### src/rtl/bram_port_initiator.sv
// Initiator side of a BRAM port A: turns core req/gnt/rvalid transactions into
// BRAM strobes and realigns fixed-latency read data into in-order responses.
module bram_port_initiator #(
  parameter int unsigned READ_LATENCY = 2,
  parameter logic [31:0] BASE_ADDR    = 32'h0000_0000,
  parameter int unsigned ADDR_WIDTH   = 16
) (
  input  logic                  clk,
  input  logic                  reset,
  input  logic                  stall_i,
  input  logic                  req_i,
  output logic                  gnt_o,
  input  logic [31:0]           addr_i,
  input  logic                  we_i,
  input  logic [3:0]            be_i,
  input  logic [31:0]           wdata_i,
  output logic                  rvalid_o,
  output logic [31:0]           rdata_o,
  output logic                  err_o,
  output logic                  bram_clk_a,
  output logic                  bram_rst_a,
  output logic                  bram_en_a,
  output logic [3:0]            bram_we_a,
  output logic [ADDR_WIDTH-1:0] bram_addr_a,
  output logic [31:0]           bram_wrdata_a,
  input  logic [31:0]           bram_rddata_a
);

  logic                    hit;
  logic                    acc_hit;
  logic [ADDR_WIDTH-1:0]   addr_q;
  logic [31:0]             wdata_q;
  logic                    rst_q;
  logic [READ_LATENCY-1:0] tag_v, tag_w, tag_e;
  logic [READ_LATENCY:0]   v_ext, w_ext, e_ext;
  logic                    unused_addr_lsb;

  assign unused_addr_lsb = ^addr_i[1:0];

  assign bram_clk_a = clk;
  assign bram_rst_a = rst_q;

  assign gnt_o   = req_i && !stall_i && !reset;
  assign hit     = (addr_i[31:ADDR_WIDTH] == BASE_ADDR[31:ADDR_WIDTH]);
  assign acc_hit = gnt_o && hit;

  // Misses are still accepted (they need an error response) but never reach memory.
  always_comb begin
    bram_en_a     = acc_hit;
    bram_we_a     = (acc_hit && we_i) ? be_i : '0;
    bram_addr_a   = addr_q;
    bram_wrdata_a = wdata_q;
    if (reset) begin
      bram_addr_a   = '0;
      bram_wrdata_a = '0;
    end else if (acc_hit) begin
      bram_addr_a   = {addr_i[ADDR_WIDTH-1:2], 2'b00};
      bram_wrdata_a = wdata_i;
    end
  end

  // Extended vectors let the shift work for any latency, including 1.
  assign v_ext = {tag_v, gnt_o};
  assign w_ext = {tag_w, we_i};
  assign e_ext = {tag_e, !hit};

  always_ff @(posedge clk) begin
    rst_q <= reset;
    if (reset) begin
      tag_v   <= '0;
      tag_w   <= '0;
      tag_e   <= '0;
      addr_q  <= '0;
      wdata_q <= '0;
    end else begin
      tag_v <= v_ext[READ_LATENCY-1:0];
      tag_w <= w_ext[READ_LATENCY-1:0];
      tag_e <= e_ext[READ_LATENCY-1:0];
      if (acc_hit) begin
        addr_q  <= {addr_i[ADDR_WIDTH-1:2], 2'b00};
        wdata_q <= wdata_i;
      end
    end
  end

  // Gating with reset drops any response still in flight when reset arrives.
  assign rvalid_o = tag_v[READ_LATENCY-1] && !reset;
  assign err_o    = rvalid_o && tag_e[READ_LATENCY-1];
  assign rdata_o  = (rvalid_o && !tag_w[READ_LATENCY-1] && !tag_e[READ_LATENCY-1])
                    ? bram_rddata_a : '0;

endmodule

### config.mk
export PLATFORM = ihp-sg13g2
export DESIGN_NAME = bram_port_initiator
export DESIGN_NICKNAME = d
export VERILOG_FILES = /design/src/rtl/bram_port_initiator.sv
export SDC_FILE = /design/constraint.sdc
export NUM_CORES = 1
export LEC_CHECK = 0
export BUFFER_PORTS_ARGS = -buffer_cell sg13g2_buf_2
export CAP_MARGIN = 20
export CELL_PAD_IN_SITES_DETAIL_PLACEMENT = 0
export CELL_PAD_IN_SITES_GLOBAL_PLACEMENT = 1
export CORE_MARGIN = 35
export CORE_UTILIZATION = 30
export CTS_CLUSTER_SIZE = 6
export DETAILED_ROUTE_END_ITERATION = 16
export PLACE_DENSITY_LB_ADDON = 0.1
export REMOVE_ABC_BUFFERS = 1
export SLEW_MARGIN = 40
export SYNTH_ARGS = -nofsm -noshare
export SYNTH_HDL_FRONTEND = slang
export SYNTH_SLANG_ARGS = --single-unit
### constraint.sdc
create_clock -name clk -period 1.21 [get_ports clk]
set_input_delay 0.242 -clock clk [delete_from_list [all_inputs] [get_ports clk]]
set_output_delay 0.242 -clock clk [all_outputs]
set_load 0.05 [all_outputs]
### ihp-sg13g2_excerpts/config.mk
# Excerpt of ihp-sg13g2/config.mk
# A value set with ?= is a default, which the design's own settings replace.
export DONT_USE_CELLS += \
sg13g2_lgcp_1 \
sg13g2_sighold \
sg13g2_slgcp_1 \
sg13g2_dfrbp_2
export IO_PLACER_V ?= Metal2
export IO_PLACER_H ?= Metal3
export MIN_ROUTING_LAYER    ?= Metal2
export MAX_ROUTING_LAYER    ?= Metal5
### ihp-sg13g2_excerpts/tech.lef
# Excerpt of ihp-sg13g2/lef/sg13g2_tech.lef
LAYER Metal1
  TYPE ROUTING ;
  DIRECTION HORIZONTAL ;
  PITCH 0.42 ;
  WIDTH 0.16 ;
END Metal1
LAYER Metal2
  TYPE ROUTING ;
  DIRECTION VERTICAL ;
  PITCH 0.48 ;
  WIDTH 0.20 ;
END Metal2
LAYER Metal3
  TYPE ROUTING ;
  DIRECTION HORIZONTAL ;
  PITCH 0.42 ;
  WIDTH 0.20 ;
END Metal3
LAYER Metal4
  TYPE ROUTING ;
  DIRECTION VERTICAL ;
  PITCH 0.48 ;
  WIDTH 0.20 ;
END Metal4
LAYER Metal5
  TYPE ROUTING ;
  DIRECTION HORIZONTAL ;
  PITCH 0.42 ;
  WIDTH 0.20 ;
END Metal5
# Excerpt of ihp-sg13g2/lef/sg13g2_stdcell.lef
SITE CoreSite
  CLASS CORE ;
  SIZE 0.48 BY 3.78 ;
END CoreSite
### ihp-sg13g2_excerpts/setRC.tcl
# Excerpt of ihp-sg13g2/setRC.tcl
# Resistance in kohm and capacitance in pF, per um of wire. Final timing uses extracted values instead.
set_layer_rc -layer Metal2 -resistance 2.53519E-03 -capacitance 1.69121E-04
set_layer_rc -layer Metal3 -resistance 1.54329E-03 -capacitance 1.82832E-04
set_layer_rc -layer Metal4 -resistance 6.31424E-04 -capacitance 1.66454E-04
set_layer_rc -layer Metal5 -resistance 6.84051E-04 -capacitance 8.57431E-05
set_wire_rc -signal -resistance 2.07259E-03 -capacitance 1.73072E-04
set_wire_rc -clock -resistance 2.48603E-03 -capacitance 1.44812E-04
### ihp-sg13g2_excerpts/cells.lib
/* An excerpt, not the whole library; the values are those that the flow read. Cells: for some kinds
   of gate, the type with the most total area after synthesis of the first run. The tables are
   samples, cut to their first index points. Other cells, attributes and tables are omitted. */
/* ihp-sg13g2/lib/sg13g2_stdcell_typ_1p20V_25C.lib */
library (sg13g2_stdcell_typ_1p20V_25C) {
  delay_model : table_lookup;
  capacitive_load_unit (1,pf);
  leakage_power_unit : "1pW";
  time_unit : "1ns";
  voltage_unit : "1V";
  nom_temperature : 25;
  nom_voltage : 1.2;
  operating_conditions (sg13g2_stdcell_typ_1p20V_25C) {
    process : 1;
    temperature : 25;
    voltage : 1.2;
  }
  power_lut_template (POWER_7x7ds1) {
    variable_1 : input_transition_time;
    variable_2 : total_output_net_capacitance;
  }
  power_lut_template (passive_POWER_7x1ds1) {
    variable_1 : input_transition_time;
  }
  cell (sg13g2_and2_1) {
    area : 9.072;
    cell_leakage_power : 137.61;
    pin (X) {
      direction : "output";
      function : "(A*B)";
      max_capacitance : 0.3;
    }
    pin (A) {
      direction : "input";
      capacitance : 0.00254256;
      rise_capacitance : 0.00254437;
      fall_capacitance : 0.00254074;
    }
    pin (B) {
      direction : "input";
      capacitance : 0.00253612;
      rise_capacitance : 0.0025895;
      fall_capacitance : 0.00248274;
    }
  }
  cell (sg13g2_buf_16) {
    area : 45.36;
    cell_leakage_power : 1385.39;
    pin (X) {
      direction : "output";
      function : "A";
      max_capacitance : 4.8;
    }
    pin (A) {
      direction : "input";
      capacitance : 0.0170499;
      rise_capacitance : 0.0173358;
      fall_capacitance : 0.016764;
    }
  }
  cell (sg13g2_dfrbpq_1) {
    area : 48.9888;
    cell_leakage_power : 510.516;
    pin (Q) {
      direction : "output";
      function : "IQ";
      max_capacitance : 0.3;
    }
    pin (CLK) {
      direction : "input";
      capacitance : 0.00276968;
      rise_capacitance : 0.00296935;
      fall_capacitance : 0.00253673;
      internal_power () {
        rise_power (passive_POWER_7x1ds1) {
          index_1 ("0.0186, 0.0966");
          values ( \
            "0.0110468, 0.0106605" \
          );
        }
      }
    }
    pin (D) {
      direction : "input";
      capacitance : 0.00141962;
      rise_capacitance : 0.00140953;
      fall_capacitance : 0.00142972;
    }
    pin (RESET_B) {
      direction : "input";
      capacitance : 0.00508666;
      rise_capacitance : 0.00509659;
      fall_capacitance : 0.00507838;
    }
    ff (IQ,IQN) {
      clear : "RESET_B'";
      clocked_on : "CLK";
      next_state : "D";
    }
  }
  cell (sg13g2_mux2_1) {
    area : 18.144;
    cell_leakage_power : 246.339;
    pin (X) {
      direction : "output";
      function : "(!S*A0)+(S*A1)";
      max_capacitance : 0.3;
      internal_power () {
        related_pin : "S";
        rise_power (POWER_7x7ds1) {
          index_1 ("0.0186, 0.0966");
          index_2 ("0.001, 0.0234, 0.039");
          values ( \
            "0.00907677, 0.00945737, 0.00948487", \
            "0.00898543, 0.00934673, 0.00940513" \
          );
        }
      }
    }
    pin (A0) {
      direction : "input";
      capacitance : 0.00278055;
      rise_capacitance : 0.00282301;
      fall_capacitance : 0.00273808;
    }
    pin (A1) {
      direction : "input";
      capacitance : 0.00288461;
      rise_capacitance : 0.0029269;
      fall_capacitance : 0.00284232;
    }
    pin (S) {
      direction : "input";
      capacitance : 0.00505031;
      rise_capacitance : 0.00509659;
      fall_capacitance : 0.00500403;
    }
  }
  cell (sg13g2_nor2b_1) {
    area : 9.072;
    cell_leakage_power : 130.258;
    pin (Y) {
      direction : "output";
      function : "!(A+!B_N)";
      max_capacitance : 0.3;
    }
    pin (A) {
      direction : "input";
      capacitance : 0.00292348;
      rise_capacitance : 0.00299738;
      fall_capacitance : 0.00284958;
    }
    pin (B_N) {
      direction : "input";
      capacitance : 0.00226593;
      rise_capacitance : 0.00229613;
      fall_capacitance : 0.00223574;
    }
  }
}
======== The excerpt's cells in the synthesized netlist of the first run ========
instances and area
  cell                           number  area (µm²)
  dfrbpq_1                       55      2,694.4
  mux2_1                         43      780.2
  nor2b_1                        52      471.7
  and2_1                         34      308.4
  buf_16                         5       226.8
  types not in the excerpt (10)  34      401.0
  all cells                      223     4,882.6

==> flow_metrics.tcl, run 1 <==
set metrics [dict create \
    status "finished, violations left" \
    violations "negative setup slack" \
    holdBufCountCts 0 \
    chipWidth_um 198 \
    critPathMaxStageDelay_ns 0.19 \
    crit_fanout 8 \
    path_delay_family "simple AND/OR/NAND/NOR gates" \
    crit_type "in -> out" \
    nNetsFinal 648 \
    syn_inst 223 \
    cts_buffers 9 \
    yosys_warnings 1 \
    rows 33 \
    yosysSeqAreaShare_pct 55.2 \
    finClkSkew_ns 0.000196 \
    hold_violations 0 \
    syn_area_um2 4880 \
    portBuffers 192 \
    synth.avg_cell_area_um2 21.9 \
    core_area_um2 15900 \
    wl_per_cell_um 31.8 \
    clkLatencyLatePin_ns 0.23 \
    regToRegEndpoint "wdata_q[30]" \
    clkTransAtPathRegs_ns 0.05 \
    area_growth_pct 84.8 \
    drc_errors 0 \
    die_area_um2 39000 \
    end_kind "output port" \
    drv_slew 0 \
    worstMarginPinSlew_ns 0.163 \
    ant_nets 0 \
    cp_slowest_cell "nand4_1" \
    taps 0 \
    ios 195 \
    holdPathStages 2 \
    crit_chain "buf_2 > nor4_2 > nand4_1 > nor4_2 > buf_2 > buf_16 > buf_16 > mux2_1 > buf_8" \
    startpoint_type "input port" \
    place.gp.congestion 0.603 \
    place_ws_ns -0.445 \
    power_mw 3.47 \
    drive_gt1_share_pct 46.9 \
    drv_fanout 0 \
    layout.cells.non_filler 542 \
    layout_commonest_cell "buf_2" \
    crit_buf_inv 5 \
    use_metal2_pct 13.7 \
    cts_tree "done" \
    critical_path_arrival_ns 1.34 \
    min_to "tag_w[0]" \
    ys_ff_latch 55 \
    dp_hpwl_mm 14.0 \
    use_metal3_pct 9.50 \
    dr.pass1.iters 4 \
    p_leak_nw 531 \
    grt_pass1_vias 2676 \
    hold_path.startpoint "we_i" \
    diodes 0 \
    synthDistinctLibCells 15 \
    finalSetupViolCount 90 \
    rr_startpoint "wdata_q[30]" \
    clock_path_buffers 2 \
    hp-class "in -> reg" \
    drt_iter0_markers 93 \
    antenna_found_initial 0 \
    cap_violations 0 \
    root_buffer "buf_4" \
    r2r_cells 5 \
    holdWs_ns 0.180 \
    htreeDepth 3 \
    busiest_layer "Metal2" \
    rsz0062_at_grt "true" \
    p_per_area_nw_per_um2 385 \
    max_freq_mhz 630 \
    start_util_pct 30.8 \
    track_usage_pct 5.68 \
    avgViaCountPerCell 4.41 \
    fp.dieH_um 198 \
    reg2reg_setup_slack_ns 0.50 \
    overflow 0 \
    grt_first_pass_wirelength_mm 23.1 \
    period_share_pct 131 \
    use_metal4_pct 0 \
    routed_wl_mm 17.2 \
    vias 2391 \
    grt_max_degree 9 \
    worst_slack_ns -0.376 \
    dp_cells 504 \
    slew_headroom_pct 93.5 \
    critPathRequiredTime_ns 0.97 \
    final_cell_mix "buf_2, buf_8, dfrbpq_1, tiehi, buf_1" \
    peakVddDrop_v 0.00449 \
    final_core_util_pct 56.9 \
    fin_crit_ns 1.59 \
]
==> where the power goes <==
part           switching [mW]  internal [mW]
sequential            0.00149           2.45
combinational           0.103          0.130
clock                   0.465          0.316
total                   0.569           2.90
==> registers in the layout, indices dropped and copies added, names as in the netlist <==
signal      flops
tag_e           2
addr_q         16
bram_rst_a      1
wdata_q        32
tag_v           2
tag_w           2
==> layer usage <==
layer	wire, um	vias to the layer above
Metal3	8020	16
Metal5	0	-
Metal4	121	0
Metal2	9070	1019
Metal1	-	1356
==> cell usage after synthesis, drive strengths merged <==
| cell type | n | area share (%) |
|---|---|---|
| and2 | 34 | 6.3 |
| nor2 | 1 | 0.15 |
| nor3 | 4 | 0.74 |
| nand4 | 1 | 0.22 |
| buf | 17 | 6.8 |
| mux2 | 46 | 17 |
| and3 | 4 | 1.0 |
| inv | 3 | 0.33 |
| nor2b | 52 | 9.7 |
| tiehi | 1 | 0.15 |
| nor4 | 5 | 2.2 |
| dfrbpq | 55 | 55 |
==> per-stage QoR <==
step,area [um^2],setup TNS [ns]
after global placement,7180,-33.35
after floorplan,4940,-210.36
after detailed placement,7180,-33.35
after CTS,8730,-24.55
final,9020,-20.87
after global routing,9020,-31.05
==> worst max path at each step <==
stage	startpoint	endpoint	slack, ns	cells past startpoint
2_1_floorplan	addr_i[29]	addr_q[0]	-2.26	4
3_3_place_gp	addr_i[29]	bram_wrdata_a[16]	-0.45	8
3_5_place_dp	addr_i[28]	bram_wrdata_a[20]	-0.45	8
4_1_cts	addr_i[20]	bram_addr_a[10]	-0.44	9
5_1_grt	addr_i[22]	bram_wrdata_a[22]	-0.49	9
6_report	addr_i[29]	bram_addr_a[10]	-0.38	9
==> worst register-to-register path: cells and delay by family (launching register included) <==
family        cells  stage delay, ns
buf+inv           3            0.20
flops             1            0.18
mux               1            0.14
simple gates      1            0.09
==> logic make-up after synthesis <==
logic type	Yosys count	share of synthesized area [%]
buffers and inverters	20	7.10
DFF	55	55.2
muxes	46	17.2
other	1	0.149
and+or+nand+nor	101	20.4
==> repair_timing <==
action	CTS	global route
endpoints found under the setup margin	85	132
setup buffers	24	21
resized for setup	164	40
pin swaps	35	13
==> area by class of cell <==
| type | instances | area [um^2] |
|---|---|---|
| Sequential cell | 55 | 2690 |
| Multi-Input combinational cell | 147 | 1870 |
| Fill cell | 839 | 6850 |
| Inverter | 3 | 16.3 |
| Timing Repair Buffer | 271 | 3890 |
| Clock buffer | 11 | 152 |
| Tie cell | 55 | 399 |
Power figures use the tool's default switching activity.
==> run 2, diff against run 1 <==
--- a/config.mk
+++ b/config.mk
@@ -5,15 +5,16 @@
 export SDC_FILE = /design/constraint.sdc
 export NUM_CORES = 1
 export LEC_CHECK = 0
+export ABC_AREA = 1
 export BUFFER_PORTS_ARGS = -buffer_cell sg13g2_buf_2
 export CAP_MARGIN = 20
 export CELL_PAD_IN_SITES_DETAIL_PLACEMENT = 0
 export CELL_PAD_IN_SITES_GLOBAL_PLACEMENT = 1
 export CORE_MARGIN = 35
-export CORE_UTILIZATION = 30
+export CORE_UTILIZATION = 32
 export CTS_CLUSTER_SIZE = 6
 export DETAILED_ROUTE_END_ITERATION = 16
-export PLACE_DENSITY_LB_ADDON = 0.1
+export PLACE_DENSITY = 0.83
 export REMOVE_ABC_BUFFERS = 1
 export SLEW_MARGIN = 40
 export SYNTH_ARGS = -nofsm -noshare
==> flow_metrics.tcl, run 2 <==
set metrics [dict create \
    layout.area.seq_um2 2690 \
    yosys.area_share.simple_pct 40.5 \
    crit_fanout 5 \
    critPathRequiredTime_ns 0.97 \
    synth_ff_type "dfrbpq_1" \
    holdBufCountCts 0 \
    swShare_pct 17.1 \
    synth.top_cell.area_share_pct 46.0 \
    nNetsFinal 817 \
    peakVddDrop_v 0.00582 \
    cap_violations 0 \
    end_kind "output port" \
    largest_reg_flops 32 \
    yosysSeqAreaShare_pct 46.0 \
    layout_commonest_cell "buf_2" \
    critical_path_arrival_ns 1.20 \
    taps 0 \
    multi_input_area_um2 2690 \
    routed_wl_mm 21.6 \
    ant_nets 0 \
    track_usage_pct 6.69 \
    synth_comb_area_leader "simple AND/OR/NAND/NOR gates" \
    synth.avg_cell_area_um2 16.9 \
    yosysMostFrequentCell "nor2b_1" \
    period_share_pct 119 \
    drive_gt1_share_pct 55.8 \
    place_ws_ns -0.295 \
    antenna_found_initial 0 \
    startpoint_type "input port" \
    ios 195 \
    clock_path_buffers 2 \
    finClkSkew_ns 0.00288 \
    drc_errors 0 \
    wl_per_cell_um 30.3 \
    hp-class "in -> reg" \
    yosys-top-cells-count "nor2b_1, dfrbpq_1, nand2_1" \
    grt_max_degree 9 \
    final_core_util_pct 61.1 \
    chipWidth_um 205 \
    syn_inst 346 \
    ys_top_cells_by_area "dfrbpq_1, nor2b_1, nand2_2, nand4_1, buf_8" \
    avgViaCountPerCell 4.81 \
    max_freq_mhz 692 \
    pwr-share-clk_pct 22.1 \
    place.gp.congestion 0.627 \
    htreeDepth 3 \
    design_area_um2 10900 \
    dr.pass1.iters 4 \
    status "finished, violations left" \
    area_growth_pct 86.2 \
    ys_ff_latch 55 \
    holdWs_ns 0.204 \
    clkLatencyLatePin_ns 0.24 \
    rows 35 \
    cts_buffers 9 \
    power_frac_comb_pct 9.1 \
    drt_iter0_markers 150 \
    yosysTopAreaCell "dfrbpq_1" \
    cts_tree "done" \
    drv_slew 0 \
    die_area_um2 42100 \
    synth_compound_area_share_pct 0.155 \
    p_leak_nw 569 \
    diodes 0 \
    root_buffer "buf_4" \
    yosys_warnings 1 \
    synth.area.mux_share_pct 0 \
    power_frac_seq_pct 68.8 \
    fill_cells 896 \
    largest-register "wdata_q" \
    worstMarginPinSlew_ns 0.168 \
    vias 3420 \
    fp.dieH_um 205 \
    largestRegisters "wdata_q x32, addr_q x16" \
    place_area_um2 8110 \
    p_per_area_nw_per_um2 327 \
    violations "negative setup slack" \
    p_int_mw 2.96 \
    grt_pass1_vias 3681 \
    clkTransAtPathRegs_ns 0.05 \
    wl_metal4_um 162 \
    grt_first_pass_wirelength_mm 30.5 \
    dp_hpwl_mm 16.4 \
    finalSetupViolCount 88 \
    fin_crit_ns 1.45 \
    rsz0062_at_grt "true" \
    hold_violations 0 \
    slew_headroom_pct 93.3 \
    final_cell_mix "buf_2, buf_8, nand2_2, buf_1" \
    overflow 0 \
    power.net_switching_mw 0.611 \
    start_util_pct 32.8 \
    synthXorXnorAreaFrac_pct 0 \
    core_area_um2 17800 \
    power_mw 3.57 \
    routedLengthmetal2_mm 10.7 \
    portBuffers 192 \
    synthDistinctLibCells 19 \
    crit_type "in -> out" \
    syn_area_um2 5850 \
    wl_metal3_mm 10.7 \
    worst_slack_ns -0.236 \
    drv_fanout 0 \
]
-- run 2: cell types whose count changed in the layout (fill, tap and decap cells not counted), sizes merged, moves of 4 or more --
cell	before	now
nand2	0	97
buf	282	343
mux2	46	0
nand4	1	46
and2	34	0
nor2b	52	83
nor2	1	12
inv	3	10
nor4	5	0
and3	4	0
-- run 2: logic make-up (layout without fill, tap and decap cells) --
kind of cell,after synthesis,after routing
simple gates,247,247
flops,55,55
buf+inv,42,353
other cells,1,55
compound gates,1,1
-- run 2: what timing repair did --
item / CTS / global route
gates cloned: 0 / 0
gates resized for setup: 286 / 22
setup buffers: 50 / 23
setup endpoints to repair: 87 / 90
pin swaps: 7 / 11
-- run 2: final cells by class --
type,instances,area share [%]
flip-flops and latches,55,24.7
repair buffers,332,44.8
multi-input cells,248,24.7
clock buffers,11,1.40
tie cells,55,3.66
inverters,10,0.682
-- run 2: final timing paths --
kind               startpoint           endpoint  slack [ns]  cells after the start
setup / recovery   addr_i[31]  bram_wrdata_a[20]       -0.24                     10
hold / removal    wdata_i[10]        wdata_q[10]        0.20                      3
setup reg to reg  wdata_q[20]        wdata_q[20]        0.15                     11
hold reg to reg      tag_e[0]           tag_e[1]        0.26                      1
-- run 2: power groups by stage --
stage	clock network (mW)	registers (mW)	logic (mW)
2_1_floorplan	0	2.49	0.0815
3_3_place_gp	0.0772	2.49	0.255
3_5_place_dp	0.0772	2.49	0.260
4_1_cts	0.811	2.45	0.308
5_1_grt	0.884	2.45	0.347
6_report	0.788	2.45	0.325
-- run 2: stage by stage --
stage               cells  setup TNS, ns
floorplan             368        -315.38
global placement      630         -15.44
detailed placement    630         -15.97
CTS                   690         -11.90
global route          711         -19.08
finish                711         -11.53
-- run 2: critical path, cell delays in order --
cell and delay, ns:
buf_2 0.06, nor2_2 0.07, nand2_2 0.07, nor2_2 0.09, buf_1 0.14, buf_2 0.13, nand4_1 0.16, nand2_2 0.07
buf_4 0.10, buf_16 0.07
-- run 2: layer usage --
metal | vias to the layer above | GRT usage [%] | share of wire, %
Metal1 | 1837 | - | -
Metal2 | 1540 | 15.2 | 50
Metal3 | 43 | 11.9 | 50
Metal4 | 0 | 0 | 0.75
Metal5 | - | 0 | 0
==> run 3, diff against run 2 <==
--- a/config.mk
+++ b/config.mk
@@ -6,14 +6,15 @@
 export NUM_CORES = 1
 export LEC_CHECK = 0
 export ABC_AREA = 1
-export BUFFER_PORTS_ARGS = -buffer_cell sg13g2_buf_2
 export CAP_MARGIN = 20
 export CELL_PAD_IN_SITES_DETAIL_PLACEMENT = 0
 export CELL_PAD_IN_SITES_GLOBAL_PLACEMENT = 1
 export CORE_MARGIN = 35
-export CORE_UTILIZATION = 32
+export CORE_UTILIZATION = 43
+export CTS_BUF_LIST = sg13g2_buf_8
 export CTS_CLUSTER_SIZE = 6
 export DETAILED_ROUTE_END_ITERATION = 16
+export DONT_BUFFER_PORTS = 1
 export PLACE_DENSITY = 0.83
 export REMOVE_ABC_BUFFERS = 1
 export SLEW_MARGIN = 40
==> constraint.sdc (replaced) <==
create_clock -name clk -period 1.15 [get_ports clk]
set_input_delay 0.23 -clock clk [delete_from_list [all_inputs] [get_ports clk]]
set_output_delay 0.23 -clock clk [all_outputs]
set_load 0.05 [all_outputs]
==> flow_metrics.tcl, run 3 (synthesized netlist as in run 2, its figures left out) <==
set metrics [dict create \
    startpoint_type "input port" \
    status "finished, violations left" \
    worst_slack_ns -0.156 \
    hold_violations 0 \
    track_usage_pct 6.84 \
    layout.area.seq_um2 2690 \
    p_int_mw 3.27 \
    clock-sinks 55 \
    clock_path_buffers 2 \
    grt_max_degree 58 \
    area_growth_pct 57.5 \
    die_area_um2 34800 \
    dr.pass1.iters 4 \
    diodes 0 \
    critical_path_arrival_ns 1.08 \
    holdWs_ns 0.0958 \
    crit_chain "nor2_2 > nand2_2 > nor2_2 > buf_2 > buf_8 > buf_1 > nand4_1 > nand2_2 > buf_8" \
    p_per_area_nw_per_um2 414 \
    finalSetupViolCount 80 \
    overflow 0 \
    end_kind "output port" \
    clkTransAtPathRegs_ns 0.03 \
    largestRegisters "wdata_q x32, addr_q x16" \
    chipWidth_um 187 \
    portBuffers 0 \
    place_ws_ns -0.439 \
    nNetsFinal 639 \
    cts_buffers 9 \
    period_share_pct 114 \
    layout_commonest_cell "buf_8" \
    critPathMaxStageDelay_ns 0.15 \
    grt_first_pass_wirelength_mm 25.0 \
    cts_tree "done" \
    fin_crit_ns 1.31 \
    dp_hpwl_mm 15.1 \
    rsz0062_at_grt "true" \
    drive_gt1_share_pct 54.0 \
    fp.dieH_um 187 \
    worstMarginPinSlew_ns 0.259 \
    peakVddDrop_v 0.00735 \
    max_freq_mhz 766 \
    power_frac_comb_pct 4.7 \
    critPathRequiredTime_ns 0.92 \
    avgViaCountPerCell 5.11 \
    crit_type "in -> out" \
    power.net_switching_mw 0.541 \
    core_area_um2 13200 \
    finClkSkew_ns 0.000342 \
    wl_per_cell_um 35.3 \
    ant_nets 0 \
    drt_iter0_markers 124 \
    slew_headroom_pct 89.7 \
    power_frac_seq_pct 68.2 \
    violations "negative setup slack" \
    routed_wl_mm 18.8 \
    clkLatencyLatePin_ns 0.17 \
    crit_fanout 8 \
    fill_cells 574 \
    place.gp.congestion 0.644 \
    drc_errors 0 \
    taps 0 \
    final_cell_mix "buf_8, nand2_2, dfrbpq_1, tiehi, nor2b_1" \
    holdBufCountCts 0 \
    antenna_found_initial 0 \
    pwr-share-clk_pct 27.1 \
    multi_input_area_um2 2680 \
    cap_violations 0 \
    largest_reg_flops 32 \
    ios 195 \
    vias 2722 \
    p_leak_nw 365 \
    rows 30 \
    swShare_pct 14.2 \
    htreeDepth 3 \
    cp_slowest_cell "nand4_1" \
    drv_fanout 0 \
    largest-register "wdata_q" \
    hp-class "in -> reg" \
    root_buffer "buf_8" \
    start_util_pct 44.4 \
    drv_slew 0 \
    grt_pass1_vias 2915 \
]
-- run 3: changes by cell type in the layout (fill, tap and decap cells not counted), sizes merged --
cell / delta
inv: +1
buf: -179
-- run 3: power by group through the flow --
stage / clock network, mW / registers, mW / logic (mW)
CTS: 1.07 / 2.60 / 0.160
detailed placement: 0 / 2.63 / 0.133
finish: 1.03 / 2.60 / 0.178
global placement: 0 / 2.63 / 0.129
floorplan: 0 / 2.62 / 0.0858
global route: 1.13 / 2.60 / 0.190
-- run 3: layout make-up --
cell class              count  share of cell area, %
flip-flops and latches     55                   29.2
repair buffers            155                   34.4
inverters                  10                  0.630
tie cells                  55                   4.33
clock inverters             1                 0.0591
clock buffers               9                   2.30
multi-input cells         248                   29.1
-- run 3: path summary, 6_finish.rpt --
kind / startpoint / slack [ns] / cells after the start / end
max: addr_i[31] / -0.16 / 9 / bram_wrdata_a[7]
min: reset / 0.1 / 0 / bram_rst_a
max reg2reg: wdata_q[7] / 0.50 / 4 / wdata_q[7]
min reg2reg: tag_v[0] / 0.26 / 1 / tag_v[1]
-- run 3: repair_timing --
item / CTS / global route
resized for setup: 118 / 42
endpoints found under the setup margin: 108 / 85
pin swaps: 5 / 7
setup buffers: 5 / 9
gates cloned: 0 / 0
-- run 3: stage by stage --
stage | TNS [ns] | std cells | cell area, um^2 | utilization (%) | power [mW]
5_1_grt | -15.51 | 533 | 9220 | 70.0 | 3.91
3_5_place_dp | -29.95 | 510 | 7930 | 60.2 | 2.76
3_3_place_gp | -10.64 | 508 | 7920 | 60.1 | 2.75
4_1_cts | -11.73 | 525 | 8840 | 67.1 | 3.83
2_1_floorplan | -320.78 | 368 | 5530 | - | 2.71
6_report | -7.90 | 533 | 9220 | 70.0 | 3.81
-- run 3: per-layer routing --
| metal | up-vias | GRT usage [%] | wire (um) |
|---|---|---|---|
| Metal2 | 1215 | 15.2 | 9310 |
| Metal5 | - | 0 | 0 |
| Metal1 | 1489 | - | - |
| Metal3 | 18 | 12.4 | 9390 |
| Metal4 | 0 | 0.0384 | 128 |
-- run 3: critical path: cells and delay by family --
family	cells	cell delay, ns
and+or+nand+nor	5	0.44
buffers and inverters	4	0.39
